The PDK used here is ASAP7 with modified .lib files: the timing, capacitance and power values were changed, while the .lef, .gds and wire RC files are unchanged. All results below are for the modified .lib, and differ from what the original PDK gives.

==> config.mk <==
export PLATFORM = asap7
export DESIGN_NAME = mos_decoder_sweep
export DESIGN_NICKNAME = d
export VERILOG_FILES = /design/src/rtl/mos_decoder_sweep.sv
export SDC_FILE = /design/constraint.sdc
export NUM_CORES = 1
export LEC_CHECK = 0
export BUFFER_PORTS_ARGS = -buffer_cell BUFx4_ASAP7_75t_R
export CORE_MARGIN = 1
export CORE_UTILIZATION = 30
export CORNER = WC
export CTS_BUF_LIST = BUFx4_ASAP7_75t_R
export DETAILED_ROUTE_END_ITERATION = 16
export REMOVE_ABC_BUFFERS = 1
export SETUP_SLACK_MARGIN = 40.0
export SYNTH_ARGS = -nofsm -noshare
export SYNTH_HDL_FRONTEND = slang
export SYNTH_SLANG_ARGS = --single-unit
export WC_NLDM_LIB_FILES = /design/modified/asap7sc7p5t_AO_RVT_SS_nldm_211120.lib /design/modified/asap7sc7p5t_INVBUF_RVT_SS_nldm_220122.lib /design/modified/asap7sc7p5t_OA_RVT_SS_nldm_211120.lib /design/modified/asap7sc7p5t_SIMPLE_RVT_SS_nldm_211120.lib /design/modified/asap7sc7p5t_SEQ_RVT_SS_nldm_220123.lib
==> constraint.sdc <==
# times in ps, capacitances in fF
create_clock -name wb_clk_i -period 570 [get_ports wb_clk_i]
set_input_delay 114 -clock wb_clk_i [delete_from_list [all_inputs] [get_ports wb_clk_i]]
set_output_delay 114 -clock wb_clk_i [all_outputs]
set_load 2 [all_outputs]
==> src/rtl/mos_decoder_sweep.sv <==
// ============================================================================
// mos_decoder_sweep : Wishbone-driven opcode sweep with result signature/count
// Revision: 1.0
// ============================================================================
`default_nettype none

module mos_decoder_sweep #(
  parameter logic [31:0] BASE_ADDR     = 32'h3000_0100,
  parameter int          SETTLE_CYCLES = 1,
  parameter logic [31:0] SIG_SEED      = 32'h0000_0000
) (
  input  logic        wb_clk_i,
  input  logic        wb_rst_i,
  input  logic        wbs_stb_i,
  input  logic        wbs_cyc_i,
  input  logic        wbs_we_i,
  input  logic [31:0] wbs_adr_i,
  input  logic [31:0] wbs_dat_i,
  output logic        wbs_ack_o,
  output logic [31:0] wbs_dat_o,
  output logic [7:0]  dec_instr_o,
  input  logic [65:0] dec_result_i,
  output logic        busy_o,
  output logic        done_o
);

  localparam int c_SW = (SETTLE_CYCLES > 1) ? $clog2(SETTLE_CYCLES) : 1;
  localparam logic [c_SW-1:0] c_SETTLE_LAST = c_SW'(SETTLE_CYCLES - 1);

  typedef enum logic [1:0] {
    S_IDLE   = 2'd0,
    S_DRIVE  = 2'd1,
    S_SAMPLE = 2'd2,
    S_DONE   = 2'd3
  } state_t;

  state_t          r_state;
  logic [c_SW-1:0] r_settle;
  logic [7:0]      r_instr;
  logic [7:0]      r_start_op;
  logic [7:0]      r_end_op;
  logic [31:0]     r_sig;
  logic [8:0]      r_count;
  logic            r_busy;
  logic            r_done;
  logic            r_ack;
  logic [31:0]     r_dat;

  logic [31:0] w_off;
  logic        w_sel;
  logic        w_wr;
  logic [2:0]  w_idx;
  logic [31:0] w_fold;
  logic [31:0] w_sig_next;
  logic        w_nz;
  logic [31:0] w_rdata;
  logic        w_unused;

  // Addresses below BASE_ADDR wrap to large offsets, so one compare bounds both ends.
  assign w_off      = wbs_adr_i - BASE_ADDR;
  assign w_sel      = wbs_stb_i & wbs_cyc_i & ~r_ack & (w_off <= 32'h14) & (wbs_adr_i[1:0] == 2'b00);
  assign w_wr       = w_sel & wbs_we_i;
  assign w_idx      = w_off[4:2];
  assign w_fold     = dec_result_i[31:0] ^ dec_result_i[63:32] ^ {30'b0, dec_result_i[65:64]};
  assign w_sig_next = {r_sig[30:0], r_sig[31]} ^ w_fold;
  assign w_nz       = |dec_result_i;
  assign w_unused   = &{1'b0, wbs_dat_i[31:8]};

  always_comb begin
    w_rdata = 32'h0;
    case (w_idx)
      3'd1:    w_rdata = {24'h0, r_start_op};
      3'd2:    w_rdata = {24'h0, r_end_op};
      3'd3:    w_rdata = {16'h0, r_instr, 6'h0, r_done, r_busy};
      3'd4:    w_rdata = r_sig;
      3'd5:    w_rdata = {23'h0, r_count};
      default: w_rdata = 32'h0;
    endcase
  end

  always_ff @(posedge wb_clk_i or posedge wb_rst_i) begin
    if (wb_rst_i) begin
      r_ack <= 1'b0;
      r_dat <= 32'h0;
    end else begin
      r_ack <= w_sel;
      r_dat <= w_sel ? w_rdata : 32'h0;
    end
  end

  always_ff @(posedge wb_clk_i or posedge wb_rst_i) begin
    if (wb_rst_i) begin
      r_state    <= S_IDLE;
      r_settle   <= '0;
      r_instr    <= 8'h00;
      r_start_op <= 8'h00;
      r_end_op   <= 8'hFF;
      r_sig      <= SIG_SEED;
      r_count    <= 9'd0;
      r_busy     <= 1'b0;
      r_done     <= 1'b0;
    end else begin
      case (r_state)
        S_DRIVE: begin
          if (r_settle == c_SETTLE_LAST) begin
            r_settle <= '0;
            r_state  <= S_SAMPLE;
          end else begin
            r_settle <= r_settle + 1'b1;
          end
        end
        S_SAMPLE: begin
          r_sig <= w_sig_next;
          if (w_nz) r_count <= r_count + 9'd1;
          if (r_instr == r_end_op) begin
            r_state <= S_DONE;
            r_busy  <= 1'b0;
            r_done  <= 1'b1;
          end else begin
            r_instr <= r_instr + 8'd1;
            r_state <= S_DRIVE;
          end
        end
        default: ;
      endcase

      // Bus writes come last so an abort overrides whatever the sweep did this cycle.
      if (w_wr) begin
        case (w_idx)
          3'd0: begin
            if (wbs_dat_i[1]) begin
              r_state  <= S_IDLE;
              r_settle <= '0;
              r_busy   <= 1'b0;
              r_done   <= 1'b0;
            end else if (wbs_dat_i[0] && !r_busy) begin
              r_state  <= S_DRIVE;
              r_settle <= '0;
              r_instr  <= r_start_op;
              r_sig    <= SIG_SEED;
              r_count  <= 9'd0;
              r_busy   <= 1'b1;
              r_done   <= 1'b0;
            end
          end
          3'd1: if (!r_busy) r_start_op <= wbs_dat_i[7:0];
          3'd2: if (!r_busy) r_end_op   <= wbs_dat_i[7:0];
          default: ;
        endcase
      end
    end
  end

  assign wbs_ack_o   = r_ack;
  assign wbs_dat_o   = r_dat;
  assign dec_instr_o = r_instr;
  assign busy_o      = r_busy;
  assign done_o      = r_done;

endmodule

`default_nettype wire

==> asap7_excerpts/config.mk <==
# Some lines of asap7/config.mk
# A value set with ?= is a default, which the design's own settings replace.
export DONT_USE_CELLS          = *x1p*_ASAP7* *xp*_ASAP7*
export DONT_USE_CELLS          += SDF* ICG*
export PLACE_DENSITY ?= 0.60
export MIN_ROUTING_LAYER       ?= M2
export MIN_CLK_ROUTING_LAYER   ?= M4
export MAX_ROUTING_LAYER       ?= M7
==> asap7_excerpts/tech.lef <==
# Some lines of asap7/lef/asap7_tech_1x_201209.lef
LAYER M1
  TYPE ROUTING ;
  DIRECTION VERTICAL ;
  PITCH 0.036 ;
  WIDTH 0.018 ;
END M1
LAYER M2
  TYPE ROUTING ;
  DIRECTION HORIZONTAL ;
  WIDTH 0.018 ;
  PITCH 0.045 0.036 ;
END M2
LAYER M3
  TYPE ROUTING ;
  DIRECTION VERTICAL ;
  PITCH 0.036 ;
  WIDTH 0.018 ;
END M3
LAYER M4
  TYPE ROUTING ;
  DIRECTION HORIZONTAL ;
  PITCH 0.048 ;
  WIDTH 0.024 ;
END M4
LAYER M5
  TYPE ROUTING ;
  DIRECTION VERTICAL ;
  PITCH 0.048 ;
  WIDTH 0.024 ;
END M5
LAYER M6
  TYPE ROUTING ;
  DIRECTION HORIZONTAL ;
  PITCH 0.064 ;
  WIDTH 0.032 ;
END M6
LAYER M7
  TYPE ROUTING ;
  DIRECTION VERTICAL ;
  PITCH 0.064 ;
  WIDTH 0.032 ;
  TYPE ROUTING ;
  DIRECTION VERTICAL ;
END M7
# Some lines of asap7/lef/asap7sc7p5t_28_R_1x_220121a.lef
SITE asap7sc7p5t
  CLASS CORE ;
  SIZE 0.054 BY 0.270 ;
END asap7sc7p5t
==> asap7_excerpts/setRC.tcl <==
# Some lines of asap7/setRC.tcl
# kohm/um and fF/um, for estimates until the routed wires are extracted.
set_layer_rc -layer M2 -resistance 4.62311E-02 -capacitance 1.84542E-01
set_layer_rc -layer M3 -resistance 3.63251E-02 -capacitance 1.53955E-01
set_layer_rc -layer M4 -resistance 2.03083E-02 -capacitance 1.89434E-01
set_layer_rc -layer M5 -resistance 1.93005E-02 -capacitance 1.71593E-01
set_layer_rc -layer M6 -resistance 1.18619E-02 -capacitance 1.76146E-01
set_layer_rc -layer M7 -resistance 1.25311E-02 -capacitance 1.47030E-01
set_wire_rc -signal -resistance 3.23151E-02 -capacitance 1.73323E-01
set_wire_rc -clock -resistance 5.13971E-02 -capacitance 1.44549E-01
==> asap7_excerpts/modified/cells.lib <==
/* modified .lib: these are not the original PDK's values */
/* An excerpt, not the whole library; the values are the modified ones that the flow read. Cells:
   for some kinds of gate, the type with the most instances after synthesis (run 1). It also covers
   part of the worst setup path after synthesis (run 1). Some of that path's arcs have their delay
   table, with only the index points near the path's slews and loads. Where several tables fit an
   arc's edges, the slowest sets its delay; tables that set no delay on this path are left out. The
   other tables are samples, cut to their first index points. All files have the units and
   conditions of the first. Everything else is left out. */
/* /design/modified/asap7sc7p5t_AO_RVT_SS_nldm_211120.lib (modified) */
library (asap7sc7p5t_AO_RVT_SS_nldm_211120) {
  delay_model : table_lookup;
  capacitive_load_unit (1,ff);
  leakage_power_unit : "1pW";
  time_unit : "1ps";
  voltage_unit : "1V";
  input_threshold_pct_fall : 50;
  input_threshold_pct_rise : 50;
  nom_voltage : 0.63;
  output_threshold_pct_fall : 50;
  output_threshold_pct_rise : 50;
  slew_lower_threshold_pct_fall : 10;
  slew_lower_threshold_pct_rise : 10;
  slew_upper_threshold_pct_fall : 90;
  slew_upper_threshold_pct_rise : 90;
  lu_table_template (delay_template_7x7_x1) {
    variable_1 : input_net_transition;
    variable_2 : total_output_net_capacitance;
  }
  cell (AO211x2_ASAP7_75t_R) {
    area : 0.23328;
    pin (Y) {
      direction : output;
      function : "(A1 * A2) + (B) + (C)";
      max_capacitance : 92.16;
      timing () {
        related_pin : "A2";
        timing_sense : positive_unate;
        timing_type : combinational;
        cell_fall (delay_template_7x7_x1) {
          index_1 ("10, 20, 40, 80");
          index_2 ("1.44, 2.88");
          values ( \
            "30.3854, 34.6729", \
            "32.1838, 36.4715", \
            "35.1905, 39.5332", \
            "39.58, 44.0324" \
          );
        }
      }
    }
    pin (A1) {
      direction : input;
      capacitance : 1.15566;
      rise_capacitance : 1.14324;
      fall_capacitance : 1.15566;
    }
    pin (A2) {
      direction : input;
      capacitance : 1.08775;
      rise_capacitance : 1.08157;
      fall_capacitance : 1.08775;
    }
    pin (B) {
      direction : input;
      capacitance : 1.05216;
      rise_capacitance : 1.04053;
      fall_capacitance : 1.05216;
    }
    pin (C) {
      direction : input;
      capacitance : 1.10659;
      rise_capacitance : 1.10659;
      fall_capacitance : 1.10376;
    }
  }
  cell (AO21x1_ASAP7_75t_R) {
    area : 0.08748;
    leakage_power () {
      value : 941.386;
    }
    pin (Y) {
      direction : output;
      function : "(A1 * A2) + (B)";
      max_capacitance : 46.08;
    }
    pin (A1) {
      direction : input;
      capacitance : 0.704873;
      rise_capacitance : 0.704873;
      fall_capacitance : 0.694672;
    }
    pin (A2) {
      direction : input;
      capacitance : 0.723705;
      rise_capacitance : 0.723379;
      fall_capacitance : 0.723705;
    }
    pin (B) {
      direction : input;
      capacitance : 0.724923;
      rise_capacitance : 0.719717;
      fall_capacitance : 0.724923;
    }
  }
}
/* /design/modified/asap7sc7p5t_INVBUF_RVT_SS_nldm_220122.lib (modified) */
library (asap7sc7p5t_INVBUF_RVT_SS_nldm_211120) {
  lu_table_template (delay_template_7x7_x1) {
    variable_1 : input_net_transition;
    variable_2 : total_output_net_capacitance;
  }
  cell (BUFx2_ASAP7_75t_R) {
    area : 0.0729;
    leakage_power () {
      value : 848.655;
    }
    pin (Y) {
      direction : output;
      function : "A";
      max_capacitance : 92.16;
    }
    pin (A) {
      direction : input;
      capacitance : 0.61793;
      rise_capacitance : 0.61793;
      fall_capacitance : 0.617777;
    }
  }
  cell (BUFx3_ASAP7_75t_R) {
    area : 0.08748;
    pin (Y) {
      direction : output;
      function : "A";
      max_capacitance : 92.16;
      timing () {
        related_pin : "A";
        timing_sense : positive_unate;
        timing_type : combinational;
        cell_fall (delay_template_7x7_x1) {
          index_1 ("10, 20, 40, 80");
          index_2 ("5.76, 11.52");
          values ( \
            "28.367, 36.361", \
            "31.3043, 39.3049", \
            "36.863, 44.8602", \
            "45.7956, 53.9715" \
          );
        }
      }
    }
    pin (A) {
      direction : input;
      capacitance : 0.717003;
      rise_capacitance : 0.71694;
      fall_capacitance : 0.717003;
    }
  }
  cell (INVx1_ASAP7_75t_R) {
    area : 0.04374;
    leakage_power () {
      value : 431.366;
    }
    pin (Y) {
      direction : output;
      function : "!A";
      max_capacitance : 46.08;
      timing () {
        related_pin : "A";
        timing_sense : negative_unate;
        timing_type : combinational;
        cell_rise (delay_template_7x7_x1) {
          index_1 ("5, 10");
          index_2 ("0.72, 1.44, 2.88");
          values ( \
            "5.7629, 8.48151, 13.8496", \
            "6.78919, 9.52656, 14.9008" \
          );
        }
      }
    }
    pin (A) {
      direction : input;
      capacitance : 0.688732;
      rise_capacitance : 0.688732;
      fall_capacitance : 0.687953;
    }
  }
}
/* /design/modified/asap7sc7p5t_OA_RVT_SS_nldm_211120.lib (modified) */
library (asap7sc7p5t_OA_RVT_SS_nldm_211120) {
  lu_table_template (delay_template_7x7_x1) {
    variable_1 : input_net_transition;
    variable_2 : total_output_net_capacitance;
  }
  cell (OA211x2_ASAP7_75t_R) {
    area : 0.11664;
    leakage_power () {
      value : 1481.52;
    }
    pin (Y) {
      direction : output;
      function : "(A1 * B * C) + (A2 * B * C)";
      max_capacitance : 92.16;
    }
    pin (A1) {
      direction : input;
      capacitance : 0.629;
      rise_capacitance : 0.625575;
      fall_capacitance : 0.629;
    }
    pin (A2) {
      direction : input;
      capacitance : 0.66915;
      rise_capacitance : 0.66915;
      fall_capacitance : 0.668525;
    }
    pin (B) {
      direction : input;
      capacitance : 0.507269;
      rise_capacitance : 0.507269;
      fall_capacitance : 0.50031;
    }
    pin (C) {
      direction : input;
      capacitance : 0.521467;
      rise_capacitance : 0.521467;
      fall_capacitance : 0.511894;
    }
  }
  cell (OA21x2_ASAP7_75t_R) {
    area : 0.10206;
    pin (Y) {
      direction : output;
      function : "(A1 * B) + (A2 * B)";
      max_capacitance : 92.16;
      timing () {
        related_pin : "B";
        timing_sense : positive_unate;
        timing_type : combinational;
        when : "(A1 * !A2)";
        cell_rise (delay_template_7x7_x1) {
          index_1 ("20, 40");
          index_2 ("1.44, 2.88, 5.76");
          values ( \
            "37.3523, 43.4937, 54.2355", \
            "42.5988, 48.7366, 59.4766" \
          );
        }
      }
    }
    pin (A1) {
      direction : input;
      capacitance : 0.713077;
      rise_capacitance : 0.70658;
      fall_capacitance : 0.713077;
    }
    pin (A2) {
      direction : input;
      capacitance : 0.754664;
      rise_capacitance : 0.754664;
      fall_capacitance : 0.753582;
    }
    pin (B) {
      direction : input;
      capacitance : 0.738935;
      rise_capacitance : 0.738935;
      fall_capacitance : 0.73051;
    }
  }
}
/* /design/modified/asap7sc7p5t_SIMPLE_RVT_SS_nldm_211120.lib (modified) */
library (asap7sc7p5t_SIMPLE_RVT_SS_nldm_211120) {
  lu_table_template (delay_template_7x7_x1) {
    variable_1 : input_net_transition;
    variable_2 : total_output_net_capacitance;
  }
  power_lut_template (power_template_7x7_x1) {
    variable_1 : input_transition_time;
    variable_2 : total_output_net_capacitance;
  }
  cell (AND3x1_ASAP7_75t_R) {
    area : 0.08748;
    leakage_power () {
      value : 904.68;
    }
    pin (Y) {
      direction : output;
      function : "(A * B * C)";
      max_capacitance : 46.08;
      timing () {
        related_pin : "A";
        timing_sense : positive_unate;
        timing_type : combinational;
        cell_rise (delay_template_7x7_x1) {
          index_1 ("5, 10, 20");
          index_2 ("0.72, 1.44");
          values ( \
            "27.8322, 32.8953", \
            "28.8828, 33.916", \
            "31.2909, 36.339" \
          );
        }
      }
    }
    pin (A) {
      direction : input;
      capacitance : 0.663888;
      rise_capacitance : 0.661926;
      fall_capacitance : 0.663888;
    }
    pin (B) {
      direction : input;
      capacitance : 0.618471;
      rise_capacitance : 0.618471;
      fall_capacitance : 0.607401;
    }
    pin (C) {
      direction : input;
      capacitance : 0.617515;
      rise_capacitance : 0.617515;
      fall_capacitance : 0.604305;
    }
  }
  cell (NAND2x1_ASAP7_75t_R) {
    area : 0.08748;
    leakage_power () {
      value : 520.149;
    }
    pin (Y) {
      direction : output;
      function : "(!A) + (!B)";
      max_capacitance : 46.08;
      timing () {
        related_pin : "B";
        timing_sense : negative_unate;
        timing_type : combinational;
        cell_rise (delay_template_7x7_x1) {
          index_1 ("20, 40, 80");
          index_2 ("0.72, 1.44");
          values ( \
            "13.8629, 17.6326", \
            "18.2533, 23.2163", \
            "24.3107, 31.0566" \
          );
        }
      }
      internal_power () {
        related_pin : "B";
        rise_power (power_template_7x7_x1) {
          index_1 ("5, 10");
          index_2 ("0.72, 1.44, 2.88");
          values ( \
            "0.207478, 0.213967, 0.218688", \
            "0.198957, 0.207082, 0.21271" \
          );
        }
      }
    }
    pin (A) {
      direction : input;
      capacitance : 1.06363;
      rise_capacitance : 1.06363;
      fall_capacitance : 1.02628;
    }
    pin (B) {
      direction : input;
      capacitance : 1.06311;
      rise_capacitance : 1.063;
      fall_capacitance : 1.06311;
    }
  }
  cell (NOR2x1_ASAP7_75t_R) {
    area : 0.08748;
    leakage_power () {
      value : 649.214;
    }
    pin (Y) {
      direction : output;
      function : "(!A * !B)";
      max_capacitance : 46.08;
      timing () {
        related_pin : "A";
        timing_sense : negative_unate;
        timing_type : combinational;
        cell_rise (delay_template_7x7_x1) {
          index_1 ("5, 10, 20");
          index_2 ("0.72, 1.44, 2.88");
          values ( \
            "13.9447, 18.5948, 27.7935", \
            "15.5768, 20.2614, 29.4979", \
            "18.4022, 23.1218, 32.4145" \
          );
        }
      }
    }
    pin (A) {
      direction : input;
      capacitance : 1.25987;
      rise_capacitance : 1.22354;
      fall_capacitance : 1.25987;
    }
    pin (B) {
      direction : input;
      capacitance : 1.28058;
      rise_capacitance : 1.28058;
      fall_capacitance : 1.27827;
    }
  }
  cell (OR4x1_ASAP7_75t_R) {
    area : 0.10206;
    leakage_power () {
      value : 444.168;
    }
    pin (Y) {
      direction : output;
      function : "(A) + (B) + (C) + (D)";
      max_capacitance : 46.08;
      timing () {
        related_pin : "C";
        timing_sense : positive_unate;
        timing_type : combinational;
        cell_fall (delay_template_7x7_x1) {
          index_1 ("10, 20, 40");
          index_2 ("0.72, 1.44, 2.88");
          values ( \
            "35.2357, 39.1505, 45.4095", \
            "36.3944, 40.3047, 46.5658", \
            "38.5378, 42.4451, 48.7136" \
          );
        }
      }
    }
    pin (A) {
      direction : input;
      capacitance : 0.614927;
      rise_capacitance : 0.614927;
      fall_capacitance : 0.611799;
    }
    pin (B) {
      direction : input;
      capacitance : 0.565967;
      rise_capacitance : 0.558864;
      fall_capacitance : 0.565967;
    }
    pin (C) {
      direction : input;
      capacitance : 0.561497;
      rise_capacitance : 0.552721;
      fall_capacitance : 0.561497;
    }
    pin (D) {
      direction : input;
      capacitance : 0.58269;
      rise_capacitance : 0.571973;
      fall_capacitance : 0.58269;
    }
  }
  cell (TIEHIx1_ASAP7_75t_R) {
    area : 0.04374;
    leakage_power () {
      value : 0.440123;
    }
    pin (H) {
      direction : output;
      function : "1";
    }
  }
  cell (XNOR2x2_ASAP7_75t_R) {
    area : 0.16038;
    leakage_power () {
      value : 2394.37;
    }
    pin (Y) {
      direction : output;
      function : "(A * B) + (!A * !B)";
      max_capacitance : 92.16;
      timing () {
        related_pin : "A";
        timing_sense : positive_unate;
        timing_type : combinational;
        when : "B";
        cell_rise (delay_template_7x7_x1) {
          index_1 ("5, 10, 20");
          index_2 ("1.44, 2.88, 5.76");
          values ( \
            "18.0465, 21.377, 27.1315", \
            "18.7954, 22.1271, 27.8822", \
            "20.2716, 23.5971, 29.354" \
          );
        }
      }
      internal_power () {
        related_pin : "B";
        when : "!A";
        rise_power (power_template_7x7_x1) {
          index_1 ("5, 10");
          index_2 ("1.44, 2.88, 5.76");
          values ( \
            "0.417496, 0.423453, 0.429219", \
            "0.413676, 0.419507, 0.425295" \
          );
        }
      }
    }
    pin (A) {
      direction : input;
      capacitance : 1.21796;
      rise_capacitance : 1.21686;
      fall_capacitance : 1.21796;
    }
    pin (B) {
      direction : input;
      capacitance : 1.15937;
      rise_capacitance : 1.15937;
      fall_capacitance : 1.04442;
    }
  }
}
/* /design/modified/asap7sc7p5t_SEQ_RVT_SS_nldm_220123.lib (modified) */
library (asap7sc7p5t_SEQ_RVT_SS_nldm_220123) {
  lu_table_template (delay_template_7x7) {
    variable_1 : input_net_transition;
    variable_2 : total_output_net_capacitance;
  }
  power_lut_template (passive_power_template_7x1) {
    variable_1 : input_transition_time;
  }
  cell (DFFASRHQNx1_ASAP7_75t_R) {
    area : 0.37908;
    leakage_power () {
      value : 3123.42;
    }
    pin (QN) {
      direction : output;
      function : "IQN";
      max_capacitance : 46.08;
      timing () {
        related_pin : "CLK";
        timing_sense : non_unate;
        timing_type : rising_edge;
        cell_rise (delay_template_7x7) {
          index_1 ("5, 10, 20");
          index_2 ("0.72, 1.44, 2.88");
          values ( \
            "52.0337, 57.6439, 66.9468", \
            "53.3046, 58.925, 68.2253", \
            "55.8703, 61.496, 70.7974" \
          );
        }
      }
    }
    pin (CLK) {
      direction : input;
      capacitance : 0.447001;
      rise_capacitance : 0.447001;
      fall_capacitance : 0.446398;
      internal_power () {
        when : "(!D * !RESETN * !SETN * !QN)";
        rise_power (passive_power_template_7x1) {
          index_1 ("5, 10");
          values ( \
            "0.214391, 0.212803" \
          );
        }
      }
    }
    pin (D) {
      direction : input;
      capacitance : 0.543645;
      rise_capacitance : 0.543645;
      fall_capacitance : 0.537344;
    }
    pin (RESETN) {
      direction : input;
      capacitance : 0.725146;
      rise_capacitance : 0.725146;
      fall_capacitance : 0.722098;
    }
    pin (SETN) {
      direction : input;
      capacitance : 1.0572;
      rise_capacitance : 1.0572;
      fall_capacitance : 1.05668;
    }
    ff (IQN,IQNN) {
      clear : "!SETN";
      clocked_on : "CLK";
      next_state : "!D";
      preset : "!RESETN";
    }
  }
}
The following results are with the modified .lib, not the original.
# Cells and area after synthesis (run 1), for the excerpt's cell types
[synth_cell_usage] cell_type="DFFASRHQNx1" n=103 total_area_um2=39.045
[synth_cell_usage] cell_type="INVx1" n=102 total_area_um2=4.461
[synth_cell_usage] cell_type="NAND2x1" n=55 total_area_um2=4.811
[synth_cell_usage] cell_type="XNOR2x2" n=51 total_area_um2=8.179
[synth_cell_usage] cell_type="OA211x2" n=34 total_area_um2=3.966
[synth_cell_usage] cell_type="OA21x2" n=33 total_area_um2=3.368
[synth_cell_usage] cell_type="AND3x1" n=28 total_area_um2=2.449
[synth_cell_usage] cell_type="OR4x1" n=25 total_area_um2=2.552
[synth_cell_usage] cell_type="BUFx2" n=24 total_area_um2=1.750
[synth_cell_usage] cell_type="AO21x1" n=15 total_area_um2=1.312
[synth_cell_usage] cell_type="NOR2x1" n=14 total_area_um2=1.225
[synth_cell_usage] cell_type="BUFx3" n=5 total_area_um2=0.437
[synth_cell_usage] cell_type="AO211x2" n=1 total_area_um2=0.233
[synth_cell_usage] cell_type="TIEHIx1" n=1 total_area_um2=0.044
[synth_cell_usage] cell_type="other types (21)" n=130 total_area_um2=16.957
[synth_cell_usage] cell_type="total" n=621 total_area_um2=90.790

# Slew, load and delay along the worst setup path after synthesis (run 1)
# No wires, ideal clock.
[synth_launch] path_type="input -> register" port_arrival_ps=114.0
[synth_arcs] cell_type="OR5x1" arc="E -> Y" edge_in_out="fall -> fall" input_transition_ps=0.0 load_cap_fF=4.32 arc_delay_ps=60.0
[synth_arcs] cell_type="OR4x1" arc="C -> Y" edge_in_out="fall -> fall" input_transition_ps=38.9 load_cap_fF=1.74 arc_delay_ps=43.6
[synth_arcs] cell_type="OR5x1" arc="E -> Y" edge_in_out="fall -> fall" input_transition_ps=20.5 load_cap_fF=2.19 arc_delay_ps=53.8
[synth_arcs] cell_type="AO211x2" arc="A2 -> Y" edge_in_out="fall -> fall" input_transition_ps=26.0 load_cap_fF=2.75 arc_delay_ps=37.0
[synth_arcs] cell_type="OR4x1" arc="C -> Y" edge_in_out="fall -> fall" input_transition_ps=18.9 load_cap_fF=0.72 arc_delay_ps=36.2
[synth_arcs] cell_type="BUFx3" arc="A -> Y" edge_in_out="fall -> fall" input_transition_ps=13.9 load_cap_fF=7.10 arc_delay_ps=31.4
[synth_arcs] cell_type="BUFx3" arc="A -> Y" edge_in_out="fall -> fall" input_transition_ps=24.5 load_cap_fF=8.15 arc_delay_ps=35.9
[synth_arcs] cell_type="NAND2x1" arc="B -> Y" edge_in_out="fall -> rise" input_transition_ps=27.3 load_cap_fF=0.74 arc_delay_ps=15.6
[synth_arcs] cell_type="OA21x2" arc="B -> Y" edge_in_out="rise -> rise" input_transition_ps=23.4 load_cap_fF=0.54 arc_delay_ps=34.4
[synth_capture] t_arrival_ps=461.9 required_ps=546.4 path_slack_ps=84.5

The following results are with the modified .lib, not the original.
==> flow_metrics.env, run 1 <==
export IMPL_routed_wl_um=2043
export IMPL_drv_slew=0
export IMPL_outcome="finished clean"
export IMPL_drt_initial_drc_count=128
export IMPL_first_global_vias=6074
export IMPL_numClockSinks=103
export IMPL_tns_ps=0
export IMPL_die_h_um=19.40
export IMPL_hold_viol_final=0
export IMPL_vias=6409
export IMPL_path_max_fanout=16
export IMPL_grt_pass1_wl_um=3185
export IMPL_end_kind="flop"
export IMPL_clkSlewWorstSetupHoldPaths_ps=44
export IMPL_cp_required_ps=628
export IMPL_leakage_nw=776.7
export IMPL_netlist_top_cells_count="DFFASRHQNx1 (103), INVx1 (102), NAND2x1 (55)"
export IMPL_yosysMostFrequentCell="DFFASRHQNx1"
export IMPL_fin_skew_ps=8.506
export IMPL_path_class="primary input to flop"
export IMPL_seq_area_um2=39.05
export IMPL_critPathSlowestCell="OR4x1"
export IMPL_ir_drop_v=0.001286
export IMPL_worst_pin_slew_ps=245.0
export IMPL_clockBufferDepth=2
export IMPL_htreeDepth=3
export IMPL_r2r_start="r_state[1]"
export IMPL_avgViaCountPerCell=6.435
export IMPL_fin_area_um2=114.7
export IMPL_fmax_mhz=2211
export IMPL_crit_path_start_kind="primary input"
export IMPL_nets=998
export IMPL_path_cells="BUFx4 -> OR5x1 -> OR4x1 -> OR5x1 -> AO211x2 -> OR4x1 -> NAND2x1 -> OA21x2"
export IMPL_fillCellCount=1508
export IMPL_postCtsHoldBufs=0
export IMPL_crit_arrival_ps=510
export IMPL_rsz0062_at_grt="no"
export IMPL_synthesis_area_um2=90.79
export IMPL_synth_area_per_cell_um2=0.1462
export IMPL_max_cap_violations=0
export IMPL_path_buf_inv=1
export IMPL_die_area_um2=376.2
export IMPL_drc_errors=0
export IMPL_drive_gt1_frac=0.4147
export IMPL_numCtsBuffers=9
export IMPL_holdWs_ps=62.70
export IMPL_dpl_hpwl_um=1626
export IMPL_worst_path_largest_cell_delay_ps=91
export IMPL_post_route_min_period_ps=452.2
export IMPL_synthCells=621
export IMPL_cts_setup_buffers=0
export IMPL_yosys_top_cells_area="DFFASRHQNx1 (43%), XNOR2x2 (9.0%), XOR2x2 (5.7%)"
export IMPL_fin_crit_sh=0.7934
export IMPL_cts_resized_gates=0
export IMPL_root_buffer="BUFx4"
export IMPL_finalWeightedCongestion=0.5595
export IMPL_yosysTopAreaCell="DFFASRHQNx1"
export IMPL_wl_m3_um=916
export IMPL_io_pins=178
export IMPL_areaGrowthSynthToFinish_pct=26.34
export IMPL_gr_total_overflow=0
export IMPL_synth_warnings=1
export IMPL_clock_latency_ps=84
export IMPL_synth_top_area_share=0.4301
export IMPL_die_w_um=19.40
export IMPL_dr_pass1_iters=4
export IMPL_floorplan_initialDensity=0.3031
export IMPL_multi_input_area_um2=44.53
export IMPL_min_path_type="flop to flop"
export IMPL_ys_flop_type="DFFASRHQNx1"
export IMPL_cp_startpoint="wbs_adr_i[13]"
export IMPL_dpl_cell_area_um2=112.7
export IMPL_tritoncts="done"
export IMPL_yosys_cell_types_count=35
export IMPL_rows=64
export IMPL_yosysSeqAreaShare=0.4301
export IMPL_gr_usage_all_layers=0.06651
export IMPL_path_delay_family="simple AND/OR/NAND/NOR gates"
export IMPL_wl_m2_um=846
export IMPL_powerDensity_nw_per_um2=4391
export IMPL_relSlewSlack=0.2345
export IMPL_io_buffers=153
export IMPL_core_area_um2=299.5
export IMPL_async_reset_ff_frac=1.000
export IMPL_wl_m4_um=196
export IMPL_wire_per_inst_um=2.051
export IMPL_n_antenna_cell=0
export IMPL_synth_seq_cells=103
export IMPL_grt_max_degree=62
export IMPL_final_antenna_net_count=0
export IMPL_hold_start="r_sig[24]"
export IMPL_setup_violations=0
==> registers in the layout (all words and copies together), names as in the netlist <==
register     count
r_count          9
r_settle         1
r_sig           32
r_end_op         8
done_o           1
wbs_dat_o       32
r_state          2
dec_instr_o      8
wbs_ack_o        1
busy_o           1
r_start_op       8
==> stage by stage <==
step / utilization / cells / worst slack (ps) / power [mW]
after floorplan: - / 691 / 22.43 / 0.3635
after global placement: 0.3762 / 980 / 39.24 / 0.4029
after detailed placement: 0.3762 / 980 / 37.34 / 0.4052
after CTS: 0.3829 / 996 / 122.9 / 0.5061
after global routing: 0.3829 / 996 / 113.3 / 0.5222
final: 0.3829 / 996 / 117.8 / 0.5037
==> per-layer routing <==
metal	up-vias	track usage	share of wire
M1	2449	-	-
M2	3547	0.1562	0.41
M3	339	0.1224	0.45
M4	74	0.02623	0.096
M5	0	0.02247	0.041
M6	0	0	0
M7	-	0	0
==> final timing paths <==
kind,endpoint,slack [ps],depth (start not counted)
setup / recovery,r_start_op[5],118,8
hold / removal,wbs_dat_o[24],63,2
setup reg to reg,r_count[0],140,6
hold reg to reg,wbs_dat_o[24],63,2
max in group asynchronous,dec_instr_o[3],351,3
min in group asynchronous,r_sig[21],73,2
==> placed cells by master, fill, tap and decap left out, drive strengths merged, types with 15 or more instances in the layout <==
master | Yosys | routed
OAI22 | 19 | 19
OA211 | 34 | 34
NOR2 | 15 | 15
XNOR2 | 51 | 51
BUF | 32 | 170
OA21 | 33 | 33
INV | 102 | 107
AO21 | 15 | 15
DFFASRHQN | 103 | 103
XOR2 | 32 | 32
TIEHI | 1 | 103
OR4 | 25 | 25
OR5 | 15 | 15
AND3 | 28 | 28
OR3 | 16 | 16
AND2 | 18 | 18
NAND2 | 55 | 55
==> cell type report <==
| class | instances | area share |
|---|---|---|
| clock buffers | 9 | 0.008008 |
| clock inverters | 7 | 0.009661 |
| inverters | 102 | 0.03915 |
| multi-input cells | 383 | 0.3882 |
| flip-flops and latches | 103 | 0.3404 |
| well taps | 128 | 0.03254 |
| tie cells | 103 | 0.03928 |
| repair buffers | 161 | 0.1427 |
==> worst register-to-register path, stage delays in order, from the launching register on <==
cell	delay (ps)
DFFASRHQNx1	87
INVx1	19
AND2x2	49
BUFx2	118
OA21x2	93
XNOR2x2	20
AND2x2	22
==> logic make-up (layout without fill, tap and decap cells) <==
| group | count (synthesis) | count (layout) | share of synthesized area |
|---|---|---|---|
| AO/OA/AOI/OAI | 118 | 118 | 0.1564 |
| buffers and inverters | 134 | 279 | 0.07901 |
| other | 1 | 103 | 0.0004818 |
| XOR/XNOR | 83 | 83 | 0.1466 |
| AND/OR/NAND/NOR | 182 | 182 | 0.1874 |
| flip-flops | 103 | 103 | 0.4301 |
==> report_power, final <==
part | internal [mW] | switching (mW) | leakage, nW
clock network | 0.0378 | 0.0655 | 13.6
logic | 0.124 | 0.0838 | 578
registers | 0.171 | 0.0205 | 186
total | 0.333 | 0.170 | 777
Note: power is estimated with default switching activity, not from simulation.
==> inputs of run 2 (changes only) <==
clock period = 410 ps   (was 570 ps; I/O delays follow)
The following results are with the modified .lib, not the original.
==> run 2 against run 1 <==
  * Critical path depth is 3 higher
  * Critical path type unchanged
  * Largest power group unchanged
  * Count of clock-buffer cells in the layout stayed put
  * Sequential power is 39% higher
  * Sequential cell count unchanged
  * Combinational power increased by 43%
  * Largest cell class unchanged
  * Clock skew fell by 0.57 ps
  * Clock power grew 50%
  * Sequential share of layout area shrank 1.6 points
  * Setup slack worse by 83 ps
==> flow_metrics.env, run 2 (synthesis results as in run 1) <==
export IMPL_layout_common_cells="BUFx4 (157), DFFASRHQNx1 (103), TIEHIx1 (103), INVx1 (101), NAND2x1 (55)"
export IMPL_switching_power_mw=0.2464
export IMPL_powerDensity_nw_per_um2=5968
export IMPL_leakage_nw=836.8
export IMPL_post_route_min_period_ps=374.9
export IMPL_share_comb_of_total_power=0.415
export IMPL_final_common_cell="BUFx4"
export IMPL_clock_latency_ps=83
export IMPL_crit_arrival_ps=436
export IMPL_seq_area_um2=39.05
export IMPL_final_antenna_net_count=0
export IMPL_max_cap_violations=0
export IMPL_floorplan_initialDensity=0.3031
export IMPL_r2r_start="wbs_ack_o"
export IMPL_clockBufferDepth=2
export IMPL_dpl_hpwl_um=1673
export IMPL_tritoncts="done"
export IMPL_die_w_um=19.40
export IMPL_hold_viol_final=0
export IMPL_worst_path_largest_cell_delay_ps=55
export IMPL_gr_usage_all_layers=0.06872
export IMPL_htreeDepth=3
export IMPL_holdWs_ps=24.08
export IMPL_relSlewSlack=0.4773
export IMPL_gr_total_overflow=0
export IMPL_path_class="primary input to flop"
export IMPL_ff2ff_path_depth=7
export IMPL_worst_r2r_setup_slack_ps=39
export IMPL_fillCellCount=1498
export IMPL_wl_m2_um=871
export IMPL_numCtsBuffers=9
export IMPL_power_internal_mw=0.4714
export IMPL_ir_drop_v=0.002027
export IMPL_wl_m3_um=980
export IMPL_multi_input_area_um2=44.56
export IMPL_cp_startpoint="wbs_adr_i[12]"
export IMPL_outcome="finished clean"
export IMPL_fin_skew_ps=7.935
export IMPL_wire_per_inst_um=2.048
export IMPL_fmax_mhz=2668
export IMPL_end_kind="flop"
export IMPL_io_pins=178
export IMPL_first_global_vias=6211
export IMPL_crit_top_cell="BUFx2"
export IMPL_grt_pass1_wl_um=3286
export IMPL_drive_gt1_frac=0.4506
export IMPL_numClockSinks=103
export IMPL_clkSlewWorstSetupHoldPaths_ps=47
export IMPL_critPathSlowestCell="OR5x1"
export IMPL_io_buffers=153
export IMPL_placedCellCount=1020
export IMPL_drt_initial_drc_count=125
export IMPL_fin_area_um2=120.4
export IMPL_root_buffer="BUFx4"
export IMPL_avgViaCountPerCell=6.387
export IMPL_r2r_end="r_sig[26]"
export IMPL_path_max_fanout=8
export IMPL_drv_slew=0
export IMPL_grt_max_degree=66
export IMPL_cp_required_ps=471
export IMPL_nets=1051
export IMPL_die_h_um=19.40
export IMPL_seq_power_share=0.370
export IMPL_min_path_type="primary input to async pin"
export IMPL_setup_violations=0
export IMPL_fin_cells=1049
export IMPL_n_antenna_cell=0
export IMPL_core_area_um2=299.5
export IMPL_dr_pass1_iters=4
export IMPL_p_total_mw=0.7186
export IMPL_drc_errors=0
export IMPL_die_area_um2=376.2
export IMPL_swShare=0.3429
export IMPL_fin_crit_sh=0.9143
export IMPL_wl_m4_um=217
export IMPL_path_cells="BUFx4f -> OR5x1 -> BUFx2 -> NOR3x1 -> OA21x2 -> BUFx3 -> AO211x2 -> OR4x1 -> BUFx2 -> BUFx2 -> OA21x2"
export IMPL_rows=64
export IMPL_pre_cts_ws_ps=-52.25
export IMPL_vias=6700
export IMPL_dpl_cell_area_um2=116.4
export IMPL_worst_pin_slew_ps=167.3
export IMPL_routed_wl_um=2148
export IMPL_rsz0062_at_grt="yes"
export IMPL_areaGrowthSynthToFinish_pct=32.63
export IMPL_clkPwrFrac=0.215
export IMPL_fin_ws_ps=35.13
export IMPL_finalWeightedCongestion=0.5596
export IMPL_crit_path_start_kind="primary input"
-- run 2: cell types whose count changed in the layout (fill, tap and decap cells not counted), sizes merged --
cell,previous run,this run
BUF,170,223
CKINVDC,2,4
INV,107,105
-- run 2: what timing repair did --
item / 4_1_cts / 5_1_grt
pin swaps: 23 / 21
gates cloned: 4 / 1
setup endpoints to repair: 26 / 44
resized for setup: 19 / 3
setup buffers: 1 / 7
hold buffers: 0 / 0
-- run 2: power groups by stage --
stage | combinational [mW] | sequential [mW] | clock, mW
after floorplan | 0.239 | 0.266 | 0
after global placement | 0.293 | 0.271 | 0
after detailed placement | 0.296 | 0.271 | 0
after CTS | 0.297 | 0.265 | 0.156
after global routing | 0.311 | 0.268 | 0.163
final | 0.298 | 0.266 | 0.154
-- run 2: per-stage QoR --
step | util | TNS [ps]
global route | 0.4020 | 0
global placement | 0.3885 | -3815
finish | 0.4020 | 0
detailed placement | 0.3885 | -3942
CTS | 0.3998 | 0
floorplan | - | -5328
-- run 2: per-layer routing --
layer / track usage / part of all wire / vias to the layer above
M7: 0 / 0 / -
M6: 0 / 0 / 0
M5: 0.01958 / 0.036 / 2
M4: 0.02766 / 0.10 / 76
M3: 0.1273 / 0.46 / 404
M2: 0.1630 / 0.41 / 3663
M1: - / - / 2555
-- run 2: worst max path at each step --
| stage | cells after the start | end | slack, ps |
|---|---|---|---|
| 2_1_floorplan | 6 | r_count[8] | -138 |
| 3_3_place_gp | 8 | r_sig[20] | -51 |
| 3_5_place_dp | 8 | r_sig[13] | -52 |
| 4_1_cts | 7 | r_sig[5] | 39 |
| 5_1_grt | 8 | r_start_op[5] | 33 |
| 6_report | 11 | r_end_op[2] | 35 |
-- run 2: area by class of cell --
class / instances / share of cell area
Multi-Input combinational cell: 383 / 0.3700
Sequential cell: 103 / 0.3243
Timing Repair Buffer: 214 / 0.1786
Tie cell: 103 / 0.03741
Inverter: 102 / 0.03729
Tap cell: 128 / 0.03100
Clock inverter: 7 / 0.01380
Clock buffer: 9 / 0.007628
-- run 2: critical path: cells and delay by family --
| kind | cells | cell delay, ps |
|---|---|---|
| AO/OA/AOI/OAI | 3 | 104 |
| buffers and inverters | 5 | 145 |
| AND/OR/NAND/NOR | 3 | 103 |
==> inputs of run 3 (changes only) <==
BUFFER_PORTS_ARGS = -buffer_cell BUFx2_ASAP7_75t_R   (was -buffer_cell BUFx4_ASAP7_75t_R)
The following results are with the modified .lib, not the original.
==> run 3 against run 2 <==
  * Clock skew shrank 0.68 ps
  * Sequential share of layout area up 1.5 points
  * Combinational power down 4%
  * Utilization down 1.7 points
  * Count of clock-buffer cells in the layout stayed put
  * Largest cell class unchanged
  * Worst hold slack better by 12 ps
  * Critical path depth down 3
  * Maximum frequency rose by 0.35%
  * Non-clock buffer count fell by 4
  * Design area decreased by 4.3%
  * Critical path type unchanged
  * Setup slack gained 1.3 ps
==> flow_metrics.env, run 3 (synthesis results as in run 1) <==
export IMPL_outcome="finished clean"
export IMPL_grt_use_m3=0.1249
export IMPL_worst_pin_slew_ps=185.7
export IMPL_power_internal_mw=0.4580
export IMPL_routed_wl_um=2084
export IMPL_gr_usage_all_layers=0.06664
export IMPL_vias=6663
export IMPL_htreeDepth=3
export IMPL_crit_arrival_ps=449
export IMPL_postCtsHoldBufs=0
export IMPL_post_route_min_period_ps=373.6
export IMPL_clock_latency_ps=83
export IMPL_drc_errors=0
export IMPL_leakage_nw=757.7
export IMPL_areaGrowthSynthToFinish_pct=26.93
export IMPL_seq_power_share=0.380
export IMPL_dr_pass1_iters=4
export IMPL_core_area_um2=299.5
export IMPL_crit_path_start_kind="primary input"
export IMPL_fin_crit_sh=0.9112
export IMPL_path_max_fanout=8
export IMPL_fin_area_um2=115.2
export IMPL_min_path_type="primary input to async pin"
export IMPL_switching_power_mw=0.2419
export IMPL_rsz0062_at_grt="yes"
export IMPL_rows=64
export IMPL_n_antenna_cell=0
export IMPL_drt_initial_drc_count=136
export IMPL_io_buffers=153
export IMPL_fin_skew_ps=7.251
export IMPL_pre_cts_ws_ps=-47.88
export IMPL_io_pins=178
export IMPL_final_common_cell="BUFx2"
export IMPL_gr_usage_m4=0.02377
export IMPL_relSlewSlack=0.4197
export IMPL_wire_per_inst_um=1.994
export IMPL_avgViaCountPerCell=6.376
export IMPL_floorplan_initialDensity=0.3031
export IMPL_root_buffer="BUFx4"
export IMPL_grt_pass1_wl_um=3189
export IMPL_ir_drop_v=0.002409
export IMPL_gr_total_overflow=0
export IMPL_setup_violations=0
export IMPL_clkSlewWorstSetupHoldPaths_ps=45
export IMPL_swShare=0.3453
export IMPL_grt_max_degree=66
export IMPL_die_h_um=19.40
export IMPL_numClockSinks=103
export IMPL_fin_ws_ps=36.42
export IMPL_numCtsBuffers=9
export IMPL_final_antenna_net_count=0
export IMPL_die_area_um2=376.2
export IMPL_fmax_mhz=2677
export IMPL_dpl_hpwl_um=1643
export IMPL_finalWeightedCongestion=0.5579
export IMPL_die_w_um=19.40
export IMPL_path_class="primary input to flop"
export IMPL_clockBufferDepth=2
export IMPL_fillCellCount=1495
export IMPL_clkPwrFrac=0.213
export IMPL_drv_slew=0
export IMPL_drive_gt1_frac=0.4471
export IMPL_nets=1047
export IMPL_grt_busiest_layer="M2"
export IMPL_tritoncts="done"
export IMPL_dpl_cell_area_um2=111.6
export IMPL_grt_use_m2=0.1578
export IMPL_end_kind="flop"
export IMPL_hold_viol_final=0
export IMPL_first_global_vias=6236
export IMPL_max_cap_violations=0
export IMPL_layout_common_cells="BUFx2 (193), DFFASRHQNx1 (103), TIEHIx1 (103), INVx1 (101), NAND2x1 (55)"
export IMPL_powerDensity_nw_per_um2=6080
export IMPL_cp_required_ps=485
export IMPL_share_comb_of_total_power=0.407
-- run 3: what timing repair did --
action / in CTS / in global routing
gates resized for setup: 10 / 2
endpoints found under the setup margin: 32 / 43
pin swaps: 18 / 15
setup buffers: 2 / 7
cloned: 3 / 1
-- run 3: metal layers --
| layer | part of all wire | wire length [um] | up-vias |
|---|---|---|---|
| M1 | - | - | 2547 |
| M2 | 0.42 | 875 | 3683 |
| M3 | 0.45 | 947 | 359 |
| M4 | 0.089 | 186 | 74 |
| M5 | 0.036 | 75 | 0 |
| M6 | 0 | 0 | 0 |
| M7 | 0 | 0 | - |
-- run 3: final cells by class --
| type | count | area, um2 | area share |
|---|---|---|---|
| clock buffer | 9 | 0.9185 | 0.007971 |
| clock inverter | 7 | 1.400 | 0.01215 |
| inverter | 102 | 4.491 | 0.03897 |
| multi-input combinational | 383 | 44.54 | 0.3865 |
| sequential | 103 | 39.05 | 0.3388 |
| tap | 128 | 3.732 | 0.03239 |
| tie | 103 | 4.505 | 0.03909 |
| timing repair buffer | 210 | 16.61 | 0.1441 |
-- run 3: final timing paths --
path                               start  cells past startpoint            end  slack (ps)
min                             wb_rst_i                      2      r_sig[21]          37
min reg2reg                    r_sig[25]                      2  wbs_dat_o[25]          65
max                        wbs_adr_i[12]                      8      r_sig[10]          36
max reg2reg                    wbs_ack_o                      7      r_sig[10]          37
max in group asynchronous       wb_rst_i                      3       r_sig[2]         256
min in group wb_clk_i       wbs_dat_i[3]                      2  r_start_op[3]          38
-- run 3: critical path: stages --
cell and delay, ps:
BUFx2 19, OR5x1 56, OR4x1 41, OR5x1 47, AND2x4 31, OR5x2 73, BUFx6f 35, OA211x2 58
-- run 3: power by group through the flow --
stage | logic, mW | clock network [mW] | registers (mW)
floorplan | 0.239 | 0 | 0.266
global placement | 0.281 | 0 | 0.272
detailed placement | 0.283 | 0 | 0.272
CTS | 0.285 | 0.151 | 0.266
global route | 0.297 | 0.158 | 0.268
finish | 0.285 | 0.149 | 0.266
-- run 3: stage by stage --
step / std cells / hold slack, ps / utilization / setup TNS (ps) / power [mW]
after global placement: 1016 / 69.66 / 0.3727 / -2988 / 0.5523
after detailed placement: 1016 / 69.99 / 0.3727 / -3130 / 0.5550
after CTS: 1037 / 34.54 / 0.3824 / 0 / 0.7018
after floorplan: 691 / 67.53 / - / -5328 / 0.5052
after global routing: 1045 / 30.66 / 0.3847 / 0 / 0.7238
final: 1045 / 36.53 / 0.3847 / 0 / 0.7006
